==> src/rtl/mem_stage_ctrl.sv <==
// mem_stage_ctrl
// Memory-stage controller for a five-stage pipeline. It forwards the EX/MEM
// data request to the cache, stalls the front of the pipeline until the cache
// answers, loads the MEM/WB pipeline register, freezes on halt, and counts
// stalled cycles.
//
// Ports
//   CLK, nRST            clock, asynchronous active-low reset
//   *_EX_MEM             EX/MEM pipeline register contents
//   dhit, dmemload       cache completion strobe and read data
//   flush_MEM_WB         load a bubble into MEM/WB
//   dREN, dWEN           cache read/write request (write wins if both set)
//   daddr, dstore        cache request address and store data
//   mem_stall            hold EX/MEM and earlier stages
//   *_MEM_WB, wsel_MEM_WB  MEM/WB pipeline register outputs
//   stall_cycles         saturating count of stalled cycles
module mem_stage_ctrl (
  input  logic        CLK,
  input  logic        nRST,
  input  logic        WEN_EX_MEM,
  input  logic        dmemREN_EX_MEM,
  input  logic        dmemWEN_EX_MEM,
  input  logic        halt_EX_MEM,
  input  logic [31:0] dmemaddr_EX_MEM,
  input  logic [31:0] dmemstore_EX_MEM,
  input  logic [31:0] result_EX_MEM,
  input  logic [1:0]  reg_dest_EX_MEM,
  input  logic [4:0]  Rt_EX_MEM,
  input  logic [4:0]  Rd_EX_MEM,
  input  logic        dhit,
  input  logic [31:0] dmemload,
  input  logic        flush_MEM_WB,
  output logic        dREN,
  output logic        dWEN,
  output logic [31:0] daddr,
  output logic [31:0] dstore,
  output logic        mem_stall,
  output logic        WEN_MEM_WB,
  output logic        halt_MEM_WB,
  output logic [31:0] result_MEM_WB,
  output logic [31:0] dmemload_MEM_WB,
  output logic [4:0]  wsel_MEM_WB,
  output logic [31:0] stall_cycles
);

  typedef enum logic [1:0] {
    IDLE   = 2'd0,
    WAIT   = 2'd1,
    HALTED = 2'd2
  } state_t;

  state_t      r_state;
  state_t      w_nextState;
  logic        w_req;
  logic        w_stall;
  logic        w_advance;
  logic [4:0]  w_wsel;

  logic        r_wen;
  logic        r_halt;
  logic [31:0] r_result;
  logic [31:0] r_load;
  logic [4:0]  r_wsel;
  logic [31:0] r_stallCycles;

  assign w_req  = dmemREN_EX_MEM | dmemWEN_EX_MEM;
  assign daddr  = dmemaddr_EX_MEM;
  assign dstore = dmemstore_EX_MEM;

  // A cycle with no stall moves the EX/MEM contents on, unless we are halted.
  assign w_advance = ~w_stall & (r_state != HALTED);

  // Destination code 3 aliases Rd.
  always_comb begin
    case (reg_dest_EX_MEM)
      2'd0:    w_wsel = Rt_EX_MEM;
      2'd2:    w_wsel = 5'd31;
      default: w_wsel = Rd_EX_MEM;
    endcase
  end

  // State register.
  always_ff @(posedge CLK or negedge nRST) begin
    if (!nRST) r_state <= IDLE;
    else       r_state <= w_nextState;
  end

  // Next state and cache request. A dhit without a request is ignored because
  // the stall term is gated by w_req. Halt only takes effect on a cycle that
  // actually advances, so a pending access finishes before HALTED.
  always_comb begin
    w_nextState = r_state;
    w_stall     = 1'b0;
    dREN        = 1'b0;
    dWEN        = 1'b0;
    case (r_state)
      IDLE, WAIT: begin
        dWEN = dmemWEN_EX_MEM;
        dREN = dmemREN_EX_MEM & ~dmemWEN_EX_MEM;
        if (w_req && !dhit) begin
          w_stall     = 1'b1;
          w_nextState = WAIT;
        end else if (halt_EX_MEM) begin
          w_nextState = HALTED;
        end else begin
          w_nextState = IDLE;
        end
      end
      HALTED: w_nextState = HALTED;
      default: w_nextState = IDLE;
    endcase
  end

  assign mem_stall = w_stall;

  // MEM/WB register: frozen once halted, bubble on stall or flush, otherwise
  // captures the advancing instruction.
  always_ff @(posedge CLK or negedge nRST) begin
    if (!nRST) begin
      r_wen    <= 1'b0;
      r_halt   <= 1'b0;
      r_result <= '0;
      r_load   <= '0;
      r_wsel   <= '0;
    end else if (r_state == HALTED) begin
      r_wen    <= r_wen;
    end else if (flush_MEM_WB || !w_advance) begin
      r_wen    <= 1'b0;
      r_halt   <= 1'b0;
      r_result <= '0;
      r_load   <= '0;
      r_wsel   <= '0;
    end else begin
      r_wen    <= WEN_EX_MEM;
      r_halt   <= halt_EX_MEM;
      r_result <= result_EX_MEM;
      r_load   <= dmemREN_EX_MEM ? dmemload : 32'd0;
      r_wsel   <= w_wsel;
    end
  end

  // Stall counter saturates at all ones.
  always_ff @(posedge CLK or negedge nRST) begin
    if (!nRST)                                 r_stallCycles <= '0;
    else if (w_stall && (r_stallCycles != '1)) r_stallCycles <= r_stallCycles + 32'd1;
  end

  assign WEN_MEM_WB      = r_wen;
  assign halt_MEM_WB     = r_halt;
  assign result_MEM_WB   = r_result;
  assign dmemload_MEM_WB = r_load;
  assign wsel_MEM_WB     = r_wsel;
  assign stall_cycles    = r_stallCycles;

endmodule

==> config.mk <==
export PLATFORM = asap7
export DESIGN_NAME = mem_stage_ctrl
export DESIGN_NICKNAME = d
export VERILOG_FILES = /design/src/rtl/mem_stage_ctrl.sv
export SDC_FILE = /design/constraint.sdc
export NUM_CORES = 1
export LEC_CHECK = 0
export ABC_AREA = 1
export BUFFER_PORTS_ARGS = -buffer_cell BUFx2_ASAP7_75t_R
export CAP_MARGIN = 20
export CORE_MARGIN = 2
export CORE_UTILIZATION = 44
export CORNER = BC
export CTS_CLUSTER_SIZE = 40
export DETAILED_ROUTE_END_ITERATION = 6
export PLACE_DENSITY_LB_ADDON = 0.05
export REMOVE_ABC_BUFFERS = 1
export SYNTH_ARGS = -nofsm -noshare
export SYNTH_HDL_FRONTEND = slang
export SYNTH_SLANG_ARGS = --single-unit
==> constraint.sdc <==
# times in ps, capacitances in fF
create_clock -name CLK -period 200 [get_ports CLK]
set_clock_uncertainty 15 [all_clocks]
set_input_delay 30 -clock CLK [delete_from_list [all_inputs] [get_ports CLK]]
set_output_delay 30 -clock CLK [all_outputs]
set_load 3 [all_outputs]
==> asap7_excerpts/config.mk <==
# Excerpt of asap7/config.mk
# The design's config.mk overrides what is set with ?=.
export DONT_USE_CELLS          = *x1p*_ASAP7* *xp*_ASAP7*
export DONT_USE_CELLS          += SDF* ICG*
export MIN_ROUTING_LAYER       ?= M2
export MIN_CLK_ROUTING_LAYER   ?= M4
export MAX_ROUTING_LAYER       ?= M7
==> asap7_excerpts/tech.lef <==
# Excerpt of asap7/lef/asap7_tech_1x_201209.lef
LAYER M1
  TYPE ROUTING ;
  DIRECTION VERTICAL ;
  PITCH 0.036 ;
  WIDTH 0.018 ;
END M1
LAYER M2
  TYPE ROUTING ;
  DIRECTION HORIZONTAL ;
  WIDTH 0.018 ;
  PITCH 0.045 0.036 ;
END M2
LAYER M3
  TYPE ROUTING ;
  DIRECTION VERTICAL ;
  PITCH 0.036 ;
  WIDTH 0.018 ;
END M3
LAYER M4
  TYPE ROUTING ;
  DIRECTION HORIZONTAL ;
  PITCH 0.048 ;
  WIDTH 0.024 ;
END M4
LAYER M5
  TYPE ROUTING ;
  DIRECTION VERTICAL ;
  PITCH 0.048 ;
  WIDTH 0.024 ;
END M5
LAYER M6
  TYPE ROUTING ;
  DIRECTION HORIZONTAL ;
  PITCH 0.064 ;
  WIDTH 0.032 ;
END M6
LAYER M7
  TYPE ROUTING ;
  DIRECTION VERTICAL ;
  PITCH 0.064 ;
  WIDTH 0.032 ;
  TYPE ROUTING ;
  DIRECTION VERTICAL ;
END M7
# Excerpt of asap7/lef/asap7sc7p5t_28_R_1x_220121a.lef
SITE asap7sc7p5t
  CLASS CORE ;
  SIZE 0.054 BY 0.270 ;
END asap7sc7p5t
==> asap7_excerpts/setRC.tcl <==
# Excerpt of asap7/setRC.tcl
# kohm/um and fF/um, for estimates until the routed wires are extracted.
set_layer_rc -layer M2 -resistance 4.62311E-02 -capacitance 1.84542E-01
set_layer_rc -layer M3 -resistance 3.63251E-02 -capacitance 1.53955E-01
set_layer_rc -layer M4 -resistance 2.03083E-02 -capacitance 1.89434E-01
set_layer_rc -layer M5 -resistance 1.93005E-02 -capacitance 1.71593E-01
set_layer_rc -layer M6 -resistance 1.18619E-02 -capacitance 1.76146E-01
set_layer_rc -layer M7 -resistance 1.25311E-02 -capacitance 1.47030E-01
set_wire_rc -signal -resistance 3.23151E-02 -capacitance 1.73323E-01
set_wire_rc -clock -resistance 5.13971E-02 -capacitance 1.44549E-01
==> asap7_excerpts/cells.lib <==
/* Excerpt of the cell library that the flow read, with its values unchanged. Cells: for some kinds
   of gate, the type with the most total area after synthesis of run 1. It also covers part of the
   worst setup path after synthesis of run 1. Delay tables are given for some arcs of that path, cut
   to the rows and columns near its slews and loads. All files have the units and conditions of the
   first. Everything else is left out. */
/* asap7/lib/NLDM/asap7sc7p5t_AO_RVT_FF_nldm_211120.lib.gz */
library (asap7sc7p5t_AO_RVT_FF_nldm_211120) {
  delay_model : table_lookup;
  capacitive_load_unit (1,ff);
  leakage_power_unit : "1pW";
  time_unit : "1ps";
  voltage_unit : "1V";
  input_threshold_pct_fall : 50;
  input_threshold_pct_rise : 50;
  nom_temperature : 0;
  nom_voltage : 0.77;
  output_threshold_pct_fall : 50;
  output_threshold_pct_rise : 50;
  slew_lower_threshold_pct_fall : 10;
  slew_lower_threshold_pct_rise : 10;
  slew_upper_threshold_pct_fall : 90;
  slew_upper_threshold_pct_rise : 90;
  operating_conditions (PVT_0P77V_0C) {
    process : 1;
    temperature : 0;
    voltage : 0.77;
  }
  lu_table_template (delay_template_7x7_x1) {
    variable_1 : input_net_transition;
    variable_2 : total_output_net_capacitance;
  }
  cell (AOI21x1_ASAP7_75t_R) {
    area : 0.11664;
    pin (Y) {
      direction : output;
      function : "(!A1 * !B) + (!A2 * !B)";
      max_capacitance : 23.04;
      timing () {
        related_pin : "A1";
        timing_sense : negative_unate;
        timing_type : combinational;
        cell_fall (delay_template_7x7_x1) {
          index_1 ("10, 20");
          index_2 ("1.44, 2.88, 5.76");
          values ( \
            "9.24866, 12.1756, 17.986", \
            "11.6772, 15.1407, 21.0177" \
          );
        }
      }
    }
    pin (A1) {
      direction : input;
      capacitance : 1.23979;
    }
    pin (A2) {
      direction : input;
      capacitance : 1.08977;
    }
    pin (B) {
      direction : input;
      capacitance : 1.24162;
    }
  }
}
/* asap7/lib/NLDM/asap7sc7p5t_INVBUF_RVT_FF_nldm_220122.lib.gz */
library (asap7sc7p5t_INVBUF_RVT_FF_nldm_211120) {
  lu_table_template (delay_template_7x7_x1) {
    variable_1 : input_net_transition;
    variable_2 : total_output_net_capacitance;
  }
  cell (BUFx6f_ASAP7_75t_R) {
    area : 0.1458;
    pin (Y) {
      direction : output;
      function : "A";
      max_capacitance : 184.32;
      timing () {
        related_pin : "A";
        timing_sense : positive_unate;
        timing_type : combinational;
        cell_rise (delay_template_7x7_x1) {
          index_1 ("10, 20");
          index_2 ("5.76, 11.52");
          values ( \
            "14.4453, 17.3573", \
            "17.0001, 19.9247" \
          );
        }
      }
    }
    pin (A) {
      direction : input;
      capacitance : 1.33316;
    }
  }
  cell (INVx1_ASAP7_75t_R) {
    area : 0.04374;
    leakage_power () {
      value : 32.6162;
    }
    pin (Y) {
      direction : output;
      function : "!A";
      max_capacitance : 46.08;
    }
    pin (A) {
      direction : input;
      capacitance : 0.683716;
    }
  }
  cell (INVx4_ASAP7_75t_R) {
    area : 0.08748;
    pin (Y) {
      direction : output;
      function : "!A";
      max_capacitance : 184.32;
      timing () {
        related_pin : "A";
        timing_sense : negative_unate;
        timing_type : combinational;
        cell_rise (delay_template_7x7_x1) {
          index_1 ("20, 40, 80");
          index_2 ("5.76, 11.52");
          values ( \
            "11.3592, 15.9754", \
            "15.041, 21.2557", \
            "20.26, 28.5078" \
          );
        }
      }
    }
    pin (A) {
      direction : input;
      capacitance : 2.5933;
    }
  }
}
/* asap7/lib/NLDM/asap7sc7p5t_SIMPLE_RVT_FF_nldm_211120.lib.gz */
library (asap7sc7p5t_SIMPLE_RVT_FF_nldm_250407) {
  lu_table_template (delay_template_7x7) {
    variable_1 : input_net_transition;
    variable_2 : total_output_net_capacitance;
  }
  cell (NAND2x2_ASAP7_75t_R) {
    area : 0.1458;
    pin (Y) {
      direction : output;
      function : "(!A) + (!B)";
      max_capacitance : 92.16;
      timing () {
        related_pin : "A";
        timing_sense : negative_unate;
        timing_type : combinational;
        cell_rise (delay_template_7x7) {
          index_1 ("20, 40");
          index_2 ("2.88, 5.76");
          values ( \
            "14.6549, 18.7669", \
            "19.5022, 24.8643" \
          );
        }
      }
    }
    pin (A) {
      direction : input;
      capacitance : 2.09909;
    }
    pin (B) {
      direction : input;
      capacitance : 2.22176;
    }
  }
  cell (NOR2x1_ASAP7_75t_R) {
    area : 0.08748;
    cell_leakage_power : 45.8729;
    leakage_power () {
      value : 45.8729;
    }
    pin (Y) {
      direction : output;
      function : "(!A * !B)";
      max_capacitance : 46.08;
    }
    pin (A) {
      direction : input;
      capacitance : 1.08944;
    }
    pin (B) {
      direction : input;
      capacitance : 1.10419;
    }
  }
  cell (NOR2x2_ASAP7_75t_R) {
    area : 0.1458;
    pin (Y) {
      direction : output;
      function : "(!A * !B)";
      max_capacitance : 92.16;
      timing () {
        related_pin : "A";
        timing_sense : negative_unate;
        timing_type : combinational;
        cell_fall (delay_template_7x7) {
          index_1 ("10, 20, 40, 80, 160");
          index_2 ("2.88, 5.76, 11.52");
          values ( \
            "10.2645, 13.7471, 20.5541", \
            "13.02, 16.8879, 23.7455", \
            "16.8085, 21.8272, 29.9906", \
            "21.8517, 28.4557, 39.1611", \
            "28.6913, 37.2894, 51.4539" \
          );
        }
      }
    }
    pin (A) {
      direction : input;
      capacitance : 2.10831;
    }
    pin (B) {
      direction : input;
      capacitance : 2.22658;
    }
  }
}
/* asap7/lib/NLDM/asap7sc7p5t_SEQ_RVT_FF_nldm_220123.lib */
library (asap7sc7p5t_SEQ_RVT_FF_nldm_220123) {
  lu_table_template (delay_template_7x7) {
    variable_1 : input_net_transition;
    variable_2 : total_output_net_capacitance;
  }
  cell (DFFASRHQNx1_ASAP7_75t_R) {
    area : 0.37908;
    leakage_power () {
      value : 190.671;
    }
    pin (QN) {
      direction : output;
      function : "IQN";
      max_capacitance : 46.08;
      timing () {
        related_pin : "CLK";
        timing_sense : non_unate;
        timing_type : rising_edge;
        cell_rise (delay_template_7x7) {
          index_1 ("5, 10");
          index_2 ("2.88, 5.76, 11.52");
          values ( \
            "46.3054, 55.9834, 72.4464", \
            "47.8334, 57.5094, 74.0094" \
          );
        }
      }
    }
    pin (CLK) {
      direction : input;
      capacitance : 0.503152;
    }
    pin (D) {
      direction : input;
      capacitance : 0.623429;
    }
    pin (RESETN) {
      direction : input;
      capacitance : 0.802909;
    }
    pin (SETN) {
      direction : input;
      capacitance : 1.16446;
    }
    ff (IQN,IQNN) {
      clear : "!SETN";
      clocked_on : "CLK";
      next_state : "!D";
      preset : "!RESETN";
    }
  }
}
# Cells and area after synthesis of run 1, for the excerpt's cell types
# synth_cell_usage
lib_cell	count	total_area_um2
DFFASRHQNx1	105	39.803
INVx1	165	7.217
NOR2x1	64	5.599
NAND2x2	13	1.895
AOI21x1	12	1.400
NOR2x2	7	1.021
BUFx6f	2	0.292
INVx4	1	0.087
types not in the excerpt (16)	290	30.880
all cells	659	88.194

# Slew, load and delay along the worst setup path after synthesis of run 1
# No wires, ideal clock.
# synth_launch
path_type	register to register
launch_clk_at_ps	0.0
# synth_arcs
lib_cell	arc	edges	input_transition_ps	fanout	output_load_fF	arc_delay_ps
DFFASRHQNx1	CLK->QN	rise->rise	0.0	5	6.10	55.4
NOR2x2	A->Y	rise->fall	45.8	3	3.77	19.1
NAND2x2	A->Y	fall->rise	21.8	2	3.57	16.1
NOR2x2	B->Y	rise->fall	18.8	5	6.17	15.9
NAND2x2	A->Y	fall->rise	22.7	3	3.96	16.9
NOR2x2	A->Y	rise->fall	20.0	6	8.05	19.6
INVx4	A->Y	fall->rise	26.1	9	7.95	14.4
BUFx6f	A->Y	rise->rise	18.2	10	11.44	19.4
AOI21x1	A1->Y	rise->fall	15.0	1	2.22	12.2
NOR2x2	B->Y	fall->rise	17.1	1	0.62	7.3
# synth_path_end
arrival_time_ps	196.4
t_required_ps	170.1
setup_slack_ps	-26.3

==> run_results.csv, run 1 <==
group,metric,value,unit
placed_design,dp_hpwl,2090,um
drt,m2_length,952,um
logic_synthesis,ys.flop_type,"DFFASRHQNx1",
floorplanning,placementRows,51,
logic_synthesis,synth_most_common_cell,"INVx1",
cts,cts_tree,"built",
sta,finalMaxSlewViolations,0,
sta,setup_ws,-7.50,ps
floorplanning,fp.dieH,18.2,um
floorplanning,coreArea,194,um^2
flow_run,max_cap_violations,0,
logic_synthesis,syn_inst,659,
cells_and_area,final_cells,1339,
logic_synthesis,avgSynthCellArea,0.134,um^2
cts,numCtsBuffers,9,
global_routing,grt_pass1_vias,7706,
worst_setup_path,crit_path_end_kind,"register",
global_routing,grt_usage,10.2,%
logic_synthesis,ys_seq_elements,105,
sta,rsz0062_at_grt,"yes",
placed_design,place_area,113,um^2
drt,drt_pass1_iterations,4,
placed_design,pre_cts_ws,-6.63,ps
cts,h-tree-depth,3,
worst_setup_path,crit_fanout,5,
drt,final_antenna_net_count,0,
sta,worst_pin_slew,107,ps
global_routing,grt_pass1_wl,4230,um
worst_setup_path,cp.required,223,ps
logic_synthesis,yosys_warnings,1,
logic_synthesis,yosysTopAreaCell,"DFFASRHQNx1",
cts,cts_root_buf,"BUFx4",
cts,path_clk_slew,25,ps
min_path,hp-class,"input port to asynchronous set/reset pin",
logic_synthesis,yosysSeqAreaShare,45.1,%
logic_synthesis,ys_types,24,
drt,vias,7906,
cells_and_area,design_area,137,um^2
floorplanning,fp.dieW,18.2,um
global_routing,grt_max_degree,59,
sta,min_period_over_period,104,%
logic_synthesis,synth.top_cell.area_share,45.1,%
cells_and_area,n_antenna_cell,0,
drt,vias_per_cell,5.90,
drt,routed-wl-m3,1240,um
floorplanning,start_util,45.4,%
sta,min_period,207,ps
worst_setup_path,crit_arrival,231,ps
sta,hold_viol_final,0,
cts,clockBufferDepth,2,
sta,fmax,4.82,GHz
worst_setup_path,path_class,"register to register",
floorplanning,die-area,330,um^2
worst_setup_path,critPathLaunchType,"register",
drt,route.detailed.drc,0,
logic_synthesis,ys_top_cells_by_area,"DFFASRHQNx1 (45%), INVx1 (8.2%), NOR2x1 (6.3%), BUFx2 (6.2%), OAI22x1 (6.1%)",
floorplanning,ios,318,
drt,drtIter0Drc,134,
drt,drt_wl_total,2910,um
placed_design,portBuffers,189,
cells_and_area,area_growth,54.9,%
cells_and_area,drive_gt1_share,53.0,%
cts,clock_latency,52,ps
cts,cts_sinks,105,
drt,wl_m4,396,um
power,cellPowerDensity,24400,nW/um^2
worst_setup_path,r2r-start,"stall_cycles[18]$_DFFE_PN0P_",
logic_synthesis,yosys-top-cells-count,"INVx1 (165), DFFASRHQNx1 (105), BUFx2 (75)",
power,ir_worst_vdd,9.53,mV
global_routing,grt-ovfl-total,0,
status,run_status,"complete, but fails checks",
drt,wire_per_inst,2.17,um
placed_design,place_inst,1067,
sta,maxSlewHeadroom,66.5,%
worst_setup_path,cp-startpoint,"stall_cycles[18]$_DFFE_PN0P_",
status,violations,"setup timing",
sta,setup_violations,26,
cells_and_area,final_nets,1380,
logic_synthesis,async_flop_share,100,%
cells_and_area,fin_util,70.4,%
power,leakagePower,73.7,nW
logic_synthesis,netlist_area,88.2,um^2
placed_design,globalplace.congestion,0.573,
## registers in the layout, indices dropped and copies added (netlist names)
register / cells
dmemload_MEM_WB: 32
stall_cycles: 32
wsel_MEM_WB: 5
WEN_MEM_WB: 1
halt_MEM_WB: 1
r_state: 2
result_MEM_WB: 32
## placed cells by master, fill, tap and decap left out, types with 2 or more instances in the layout
cell | netlist | final
BUFx3 | 4 | 115
AO22x1 | 39 | 31
INVx1 | 165 | 146
AND2x2 | 20 | 20
XOR2x2 | 17 | 17
INVx5 | 0 | 2
BUFx12f | 0 | 3
INVx4 | 1 | 3
NAND3x1 | 4 | 3
NOR3x1 | 10 | 10
NOR2x2 | 7 | 13
AND3x1 | 3 | 3
DFFASRHQNx1 | 105 | 105
BUFx6f | 2 | 20
NAND2x1 | 58 | 53
BUFx4f | 0 | 2
AOI21x1 | 12 | 12
BUFx2 | 75 | 398
BUFx4 | 0 | 9
OAI22x1 | 37 | 37
INVx2 | 2 | 19
TIEHIx1 | 1 | 105
NAND2x2 | 13 | 18
NOR2x1 | 64 | 58
OAI21x1 | 17 | 17
AO22x2 | 0 | 8
## where the power goes
group / leakage (nW) / total, W / internal, W / switching, W
clock: 1.41 / 0.000468 / 0.000161 / 0.000307
combinational: 61.1 / 0.00184 / 0.000879 / 0.000965
sequential: 11.2 / 0.00102 / 0.000898 / 0.000121
## critical path, cell delays in order (launching register included)
cell and delay, ps:
DFFASRHQNx1 48, NOR2x1 15, NAND2x1 14, NOR2x1 18
NAND2x2 15, NOR2x2 14, BUFx6f 17, BUFx3 14
OAI21x1 7, AND2x2 14
## final timing paths
path                                                   end  slack (ps)  cells after the start
max                            stall_cycles[6]$_DFFE_PN0P_          -7                      9
max in group asynchronous     result_MEM_WB[0]$_DFFE_PN0N_         123                      4
max reg2reg                    stall_cycles[6]$_DFFE_PN0P_          -7                      9
min reg2reg                dmemload_MEM_WB[16]$_DFFE_PN0N_          24                      1
min in group CLK           dmemload_MEM_WB[24]$_DFFE_PN0N_           6                      6
min                             wsel_MEM_WB[0]$_DFFE_PN0N_           4                      4
## per-stage QoR
step / TNS [ps] / hold WS (ps) / total power (W)
CTS: -61.0 / -5.46 / 0.00320
finish: -80.7 / 4.23 / 0.00333
floorplan: -15314 / -1.90 / 0.00192
detailed placement: -40.4 / 23.8 / 0.00249
global placement: -12.2 / 23.7 / 0.00248
global route: -300 / 2.40 / 0.00344
## metal layers
metal	share of wire (%)	vias to the layer above	track usage, %
M1	-	2971	-
M2	33	4114	19.8
M3	43	523	18.7
M4	14	210	5.88
M5	7.5	80	4.15
M6	3.5	8	3.69
M7	0.034	-	0
## timing repair
| item | CTS | global route |
|---|---|---|
| setup buffers | 8 | 14 |
| pin swaps | 18 | 16 |
| cloned | 0 | 5 |
| gates resized for setup | 32 | 53 |
| hold buffers | 219 | 10 |
| setup endpoints to repair | 41 | 79 |
| hold endpoints to repair | 89 | 8 |
## final cells by class
class | instances | area [um^2]
flip-flops and latches | 105 | 39.8
well taps | 102 | 2.97
repair buffers | 539 | 43.4
fillers | 990 | 57.4
clock inverters | 6 | 1.28
inverters | 168 | 7.74
multi-input cells | 304 | 35.7
clock buffers | 10 | 1.09
tie cells | 105 | 4.59
## logic make-up (layout without fill, tap and decap cells)
logic type / after synthesis / count (layout) / synth area share [%]
flops: 105 / 105 / 45.1
compound gates: 106 / 106 / 15.9
buf+inv: 249 / 723 / 15.3
xor+xnor: 18 / 18 / 3.27
other cells: 1 / 105 / 0.0496
simple gates: 180 / 180 / 20.4
Note: power is estimated with default switching activity, not from simulation.
==> inputs of run 2 (changes only) <==
--- a/config.mk
+++ b/config.mk
@@ -14,7 +14,6 @@
 export CTS_CLUSTER_SIZE = 40
 export DETAILED_ROUTE_END_ITERATION = 6
 export PLACE_DENSITY_LB_ADDON = 0.05
-export REMOVE_ABC_BUFFERS = 1
 export SYNTH_ARGS = -nofsm -noshare
 export SYNTH_HDL_FRONTEND = slang
 export SYNTH_SLANG_ARGS = --single-unit
==> run_results.csv, run 2 (synthesis results as in run 1) <==
group,metric,value,unit
drt,wire_per_inst,1.93,um
flow_run,max_cap_violations,0,
worst_setup_path,r2r-end,"stall_cycles[6]$_DFFE_PN0P_",
floorplanning,fp.dieW,18.2,um
drt,routed-wl-m3,1210,um
placed_design,dp_hpwl,1860,um
sta,whs,4.28,ps
cells_and_area,final_cell_mix,"BUFx2 (393), INVx1 (146), BUFx3 (113)",
global_routing,grt_pass1_wl,3850,um
sta,rsz0062_at_grt,"yes",
cells_and_area,final_cells,1337,
sta,setup_ws,-7.91,ps
status,violations,"setup timing",
cts,path_clk_slew,24,ps
floorplanning,coreArea,194,um^2
global_routing,grt_max_degree,38,
sta,hold_viol_final,0,
worst_setup_path,path_class,"register to register",
cts,h-tree-depth,3,
sta,min_period,208,ps
worst_setup_path,crit_arrival,231,ps
worst_setup_path,critical_path.top_delay_family,"simple AND/OR/NAND/NOR gates",
cells_and_area,final_common_cell,"BUFx2",
placed_design,portBuffers,189,
global_routing,grt_usage,9.09,%
placed_design,place_area,113,um^2
cells_and_area,area_growth,54.6,%
drt,drt_pass1_iterations,3,
cells_and_area,n_antenna_cell,0,
status,run_status,"complete, but fails checks",
worst_setup_path,reg2reg_depth,9,
min_path,hp-class,"input port to asynchronous set/reset pin",
worst_setup_path,crit_path_end_kind,"register",
sta,worst_pin_slew,95.5,ps
floorplanning,die-area,330,um^2
cts,clockBufferDepth,2,
cts,numCtsBuffers,9,
cells_and_area,fin_util,70.2,%
sta,finalMaxSlewViolations,0,
global_routing,grt-ovfl-total,0,
drt,vias,7885,
worst_setup_path,critPathLaunchType,"register",
sta,setup_violations,30,
sta,fmax,4.81,GHz
drt,drt_wl_total,2580,um
global_routing,grt_pass1_vias,7409,
power,cellPowerDensity,24100,nW/um^2
worst_setup_path,path_common_cell,"NOR2x2",
power,ir_worst_vdd,11.5,mV
worst_setup_path,reg2reg_slack,-8,ps
drt,wl_m4,273,um
cells_and_area,design_area,136,um^2
power,leakagePower,73.9,nW
sta,min_period_over_period,104,%
sta,fin_tns_setup,-125,ps
cts,cts_root_buf,"BUFx4",
cts,cts_tree,"built",
cells_and_area,drive_gt1_share,53.0,%
worst_setup_path,slowest_delay,53,ps
cts,clock_latency,51,ps
worst_setup_path,r2r-start,"stall_cycles[0]$_DFFE_PN0P_",
drt,m2_length,912,um
drt,vias_per_cell,5.90,
drt,route.detailed.drc,0,
worst_setup_path,path_buf_inv,2,
floorplanning,fp.dieH,18.2,um
floorplanning,ios,318,
drt,final_antenna_net_count,0,
worst_setup_path,critPathSlowestCell,"DFFASRHQNx1",
floorplanning,placementRows,51,
drt,drtIter0Drc,62,
worst_setup_path,cp_cell_sequence,"NOR2x2, NAND2x2, NOR2x2, NAND2x2, NOR2x2, BUFx6f, BUFx6f, OAI21x1, AND2x2",
sta,maxSlewHeadroom,70.1,%
floorplanning,start_util,45.4,%
worst_setup_path,crit_fanout,4,
cts,cts_sinks,105,
placed_design,globalplace.congestion,0.570,
cells_and_area,final_nets,1378,
worst_setup_path,cp.required,223,ps
placed_design,place_inst,1071,
## run 2: where the power goes
group	switching (W)	leakage, nW	internal (W)
sequential	0.000129	11.2	0.000898
combinational	0.000941	61.2	0.000836
clock	0.000294	1.49	0.000187
total	0.00136	73.9	0.00192
## run 2: how the worst max path moves through the flow
stage | startpoint | slack [ps] | depth (start not counted) | end
after floorplan | stall_cycles[4]$_DFFE_PN0P_ | -18 | 9 | stall_cycles[26]$_DFFE_PN0P_
after global placement | stall_cycles[6]$_DFFE_PN0P_ | -4 | 8 | stall_cycles[19]$_DFFE_PN0P_
after detailed placement | stall_cycles[20]$_DFFE_PN0P_ | -7 | 9 | stall_cycles[26]$_DFFE_PN0P_
after CTS | stall_cycles[4]$_DFFE_PN0P_ | -6 | 9 | stall_cycles[6]$_DFFE_PN0P_
after global routing | stall_cycles[0]$_DFFE_PN0P_ | -13 | 9 | stall_cycles[6]$_DFFE_PN0P_
final | stall_cycles[0]$_DFFE_PN0P_ | -8 | 9 | stall_cycles[6]$_DFFE_PN0P_
## run 2: what timing repair did
action                                  CTS  global route
cloned                                    0             3
hold buffers                            220             9
endpoints found under the hold margin    93             9
endpoints found under the setup margin   37            88
setup buffers                             9            13
pin swaps                                11            19
gates resized for setup                  21            72
## run 2: final cells by class
cell class	count	area (um^2)
Fill cell	1000	57.8
Timing Repair Buffer	537	43.0
Sequential cell	105	39.8
Multi-Input combinational cell	304	35.9
Inverter	168	7.80
Tie cell	105	4.59
Tap cell	102	2.97
Clock buffer	11	1.33
Clock inverter	5	0.948
## run 2: routing by layer
| metal | part of all wire [%] | track usage [%] |
|---|---|---|
| M6 | 0.50 | 0.525 |
| M4 | 11 | 2.92 |
| M5 | 6.5 | 3.28 |
| M7 | 0.15 | 0.122 |
| M3 | 47 | 18.3 |
| M2 | 35 | 19.5 |
## run 2: metrics by stage
step	total power, W	setup slack [ps]
floorplan	0.00200	-18.4
global placement	0.00248	-4.03
detailed placement	0.00249	-7.18
CTS	0.00314	-5.83
global route	0.00339	-13.3
finish	0.00329	-7.91
## run 2: worst reg2reg max path, delay by kind of cell (launching register included)
kind | cells | stage delay (ps)
simple gates | 6 | 90
buf+inv | 2 | 30
flops | 1 | 52
compound gates | 1 | 8
==> inputs of run 3 (changes only) <==
--- a/config.mk
+++ b/config.mk
@@ -6,10 +6,10 @@
 export NUM_CORES = 1
 export LEC_CHECK = 0
 export ABC_AREA = 1
-export BUFFER_PORTS_ARGS = -buffer_cell BUFx2_ASAP7_75t_R
+export BUFFER_PORTS_ARGS = -buffer_cell BUFx4_ASAP7_75t_R
 export CAP_MARGIN = 20
 export CORE_MARGIN = 2
-export CORE_UTILIZATION = 44
+export CORE_UTILIZATION = 40
 export CORNER = BC
 export CTS_CLUSTER_SIZE = 40
 export DETAILED_ROUTE_END_ITERATION = 6
==> run_results.csv, run 3 (synthesis results as in run 1) <==
group,metric,value,unit
status,run_status,"complete, but fails checks",
status,violations,"setup timing",
drt,drt_wl_total,2560,um
global_routing,grt-ovfl-total,0,
cells_and_area,final_cell_mix,"BUFx2 (203), BUFx4 (178), INVx1 (141)",
placed_design,globalplace.congestion,0.563,
drt,drtIter0Drc,137,
cells_and_area,n_antenna_cell,0,
cells_and_area,final_nets,1368,
drt,drt_pass1_iterations,3,
floorplanning,start_util,40.9,%
min_path,hp-class,"input port to register",
floorplanning,die-area,355,um^2
drt,final_antenna_net_count,0,
global_routing,busiest_layer,"M2",
floorplanning,fp.dieH,18.8,um
global_routing,grt_pass1_wl,3920,um
cts,clockBufferDepth,2,
floorplanning,placementRows,54,
floorplanning,ios,318,
sta,min_period,213,ps
cts,clock_latency,54,ps
worst_setup_path,critPathSlowestCell,"DFFASRHQNx1",
floorplanning,coreArea,216,um^2
min_path,min_path_cells,5,
worst_setup_path,slowest_delay,52,ps
drt,vias,7609,
global_routing,grt_usage,8.46,%
cts,numCtsBuffers,9,
cells_and_area,final_common_cell,"BUFx2",
worst_setup_path,crit_path_end_kind,"register",
cells_and_area,design_area,141,um^2
drt,wire_per_inst,1.92,um
worst_setup_path,cp.required,225,ps
drt,vias_per_cell,5.71,
global_routing,gr-usage-m2,18.6,%
worst_setup_path,cp_cell_sequence,"NOR2x1, NAND2x1, NOR2x1, NAND2x2, NOR2x2, INVx4, NAND2x1, XOR2x2",
placed_design,portBuffers,189,
placed_design,place_area,119,um^2
cts,cts_tree,"built",
cts,path_clk_slew,25,ps
sta,hold_viol_final,0,
floorplanning,fp.dieW,18.8,um
global_routing,grt_max_degree,39,
global_routing,grt.m4_usage,3.68,%
power,leakagePower,79.9,nW
global_routing,grt_util_m3,16.1,%
sta,setup_violations,33,
sta,maxSlewHeadroom,55.9,%
global_routing,grt_pass1_vias,7316,
worst_setup_path,reg2reg_depth,8,
worst_setup_path,path_class,"register to register",
cells_and_area,drive_gt1_share,52.5,%
sta,setup_ws,-13.2,ps
sta,finalMaxSlewViolations,0,
placed_design,dp_hpwl,1900,um
cts,cts_root_buf,"BUFx4",
cts,cts_sinks,105,
worst_setup_path,crit_arrival,238,ps
cells_and_area,area_growth,59.9,%
sta,min_period_over_period,107,%
flow_run,max_cap_violations,0,
placed_design,pre_cts_ws,-11.0,ps
cts,h-tree-depth,3,
sta,worst_pin_slew,141,ps
drt,route.detailed.drc,0,
worst_setup_path,critPathLaunchType,"register",
worst_setup_path,crit_fanout,6,
power,cellPowerDensity,23600,nW/um^2
sta,fmax,4.69,GHz
power,ir_worst_vdd,10.6,mV
sta,rsz0062_at_grt,"yes",
[run 3: cell count changes in the layout (fill, tap and decap cells not counted), sizes merged]
cell	change
INV	+2
CKINVDC	+1
BUF	-13
[run 3: final timing paths]
path | end | slack, ps | from
worst max-delay path | stall_cycles[7]$_DFFE_PN0P_ | -13 | stall_cycles[15]$_DFFE_PN0P_
worst min-delay path | dmemload_MEM_WB[19]$_DFFE_PN0N_ | 1 | dmemload[19]
worst max register to register | stall_cycles[7]$_DFFE_PN0P_ | -13 | stall_cycles[15]$_DFFE_PN0P_
worst min register to register | dmemload_MEM_WB[22]$_DFFE_PN0N_ | 25 | dmemload_MEM_WB[22]$_DFFE_PN0N_
max in group asynchronous | result_MEM_WB[13]$_DFFE_PN0N_ | 104 | nRST
min in group asynchronous | result_MEM_WB[14]$_DFFE_PN0N_ | 6 | nRST
[run 3: worst max-delay path, delay by kind of cell, from the launching register on]
kind / cells / cell delay, ps
xor gates and xnor gates: 1 / 25
buffers and inverters: 1 / 15
DFF: 1 / 52
and+or+nand+nor: 6 / 91
[run 3: timing repair]
item                       4_1_cts  5_1_grt
hold endpoints to repair       110       19
gates resized for setup         42       50
setup buffers                   14       20
setup endpoints to repair       46      110
hold buffers                   184       19
cloned                           2        2
pin swaps                       13       19
[run 3: where the power goes]
part           internal (W)  switching, W
Clock              0.000146      0.000318
Sequential         0.000898      0.000124
Combinational      0.000931      0.000917
Total               0.00197       0.00136
[run 3: final cells by class]
cell class | instances | area [um^2]
repair inverters | 1 | 0.0583
clock buffers | 9 | 0.919
repair buffers | 526 | 47.4
well taps | 108 | 3.15
fillers | 1103 | 74.7
multi-input cells | 304 | 35.8
tie cells | 105 | 4.59
flip-flops and latches | 105 | 39.8
clock inverters | 7 | 1.46
inverters | 168 | 7.96
[run 3: through the flow]
stage / instances / hold WS [ps] / power, W / TNS (ps) / util [%]
3_3_place_gp: 1077 / 23.7 / 0.00264 / -118 / 55.0
3_5_place_dp: 1077 / 23.9 / 0.00265 / -199 / 55.0
6_report: 1333 / 1.28 / 0.00333 / -257 / 65.4
4_1_cts: 1293 / 0.0110 / 0.00326 / -206 / 63.4
5_1_grt: 1333 / -0.204 / 0.00345 / -524 / 65.4
2_1_floorplan: 763 / -1.90 / 0.00200 / -456 / -
[run 3: metal layers]
metal	vias to the layer above	wire length, um
M1	2948	-
M2	4034	977
M3	403	1180
M4	202	253
M5	22	144
M6	0	5
M7	-	0
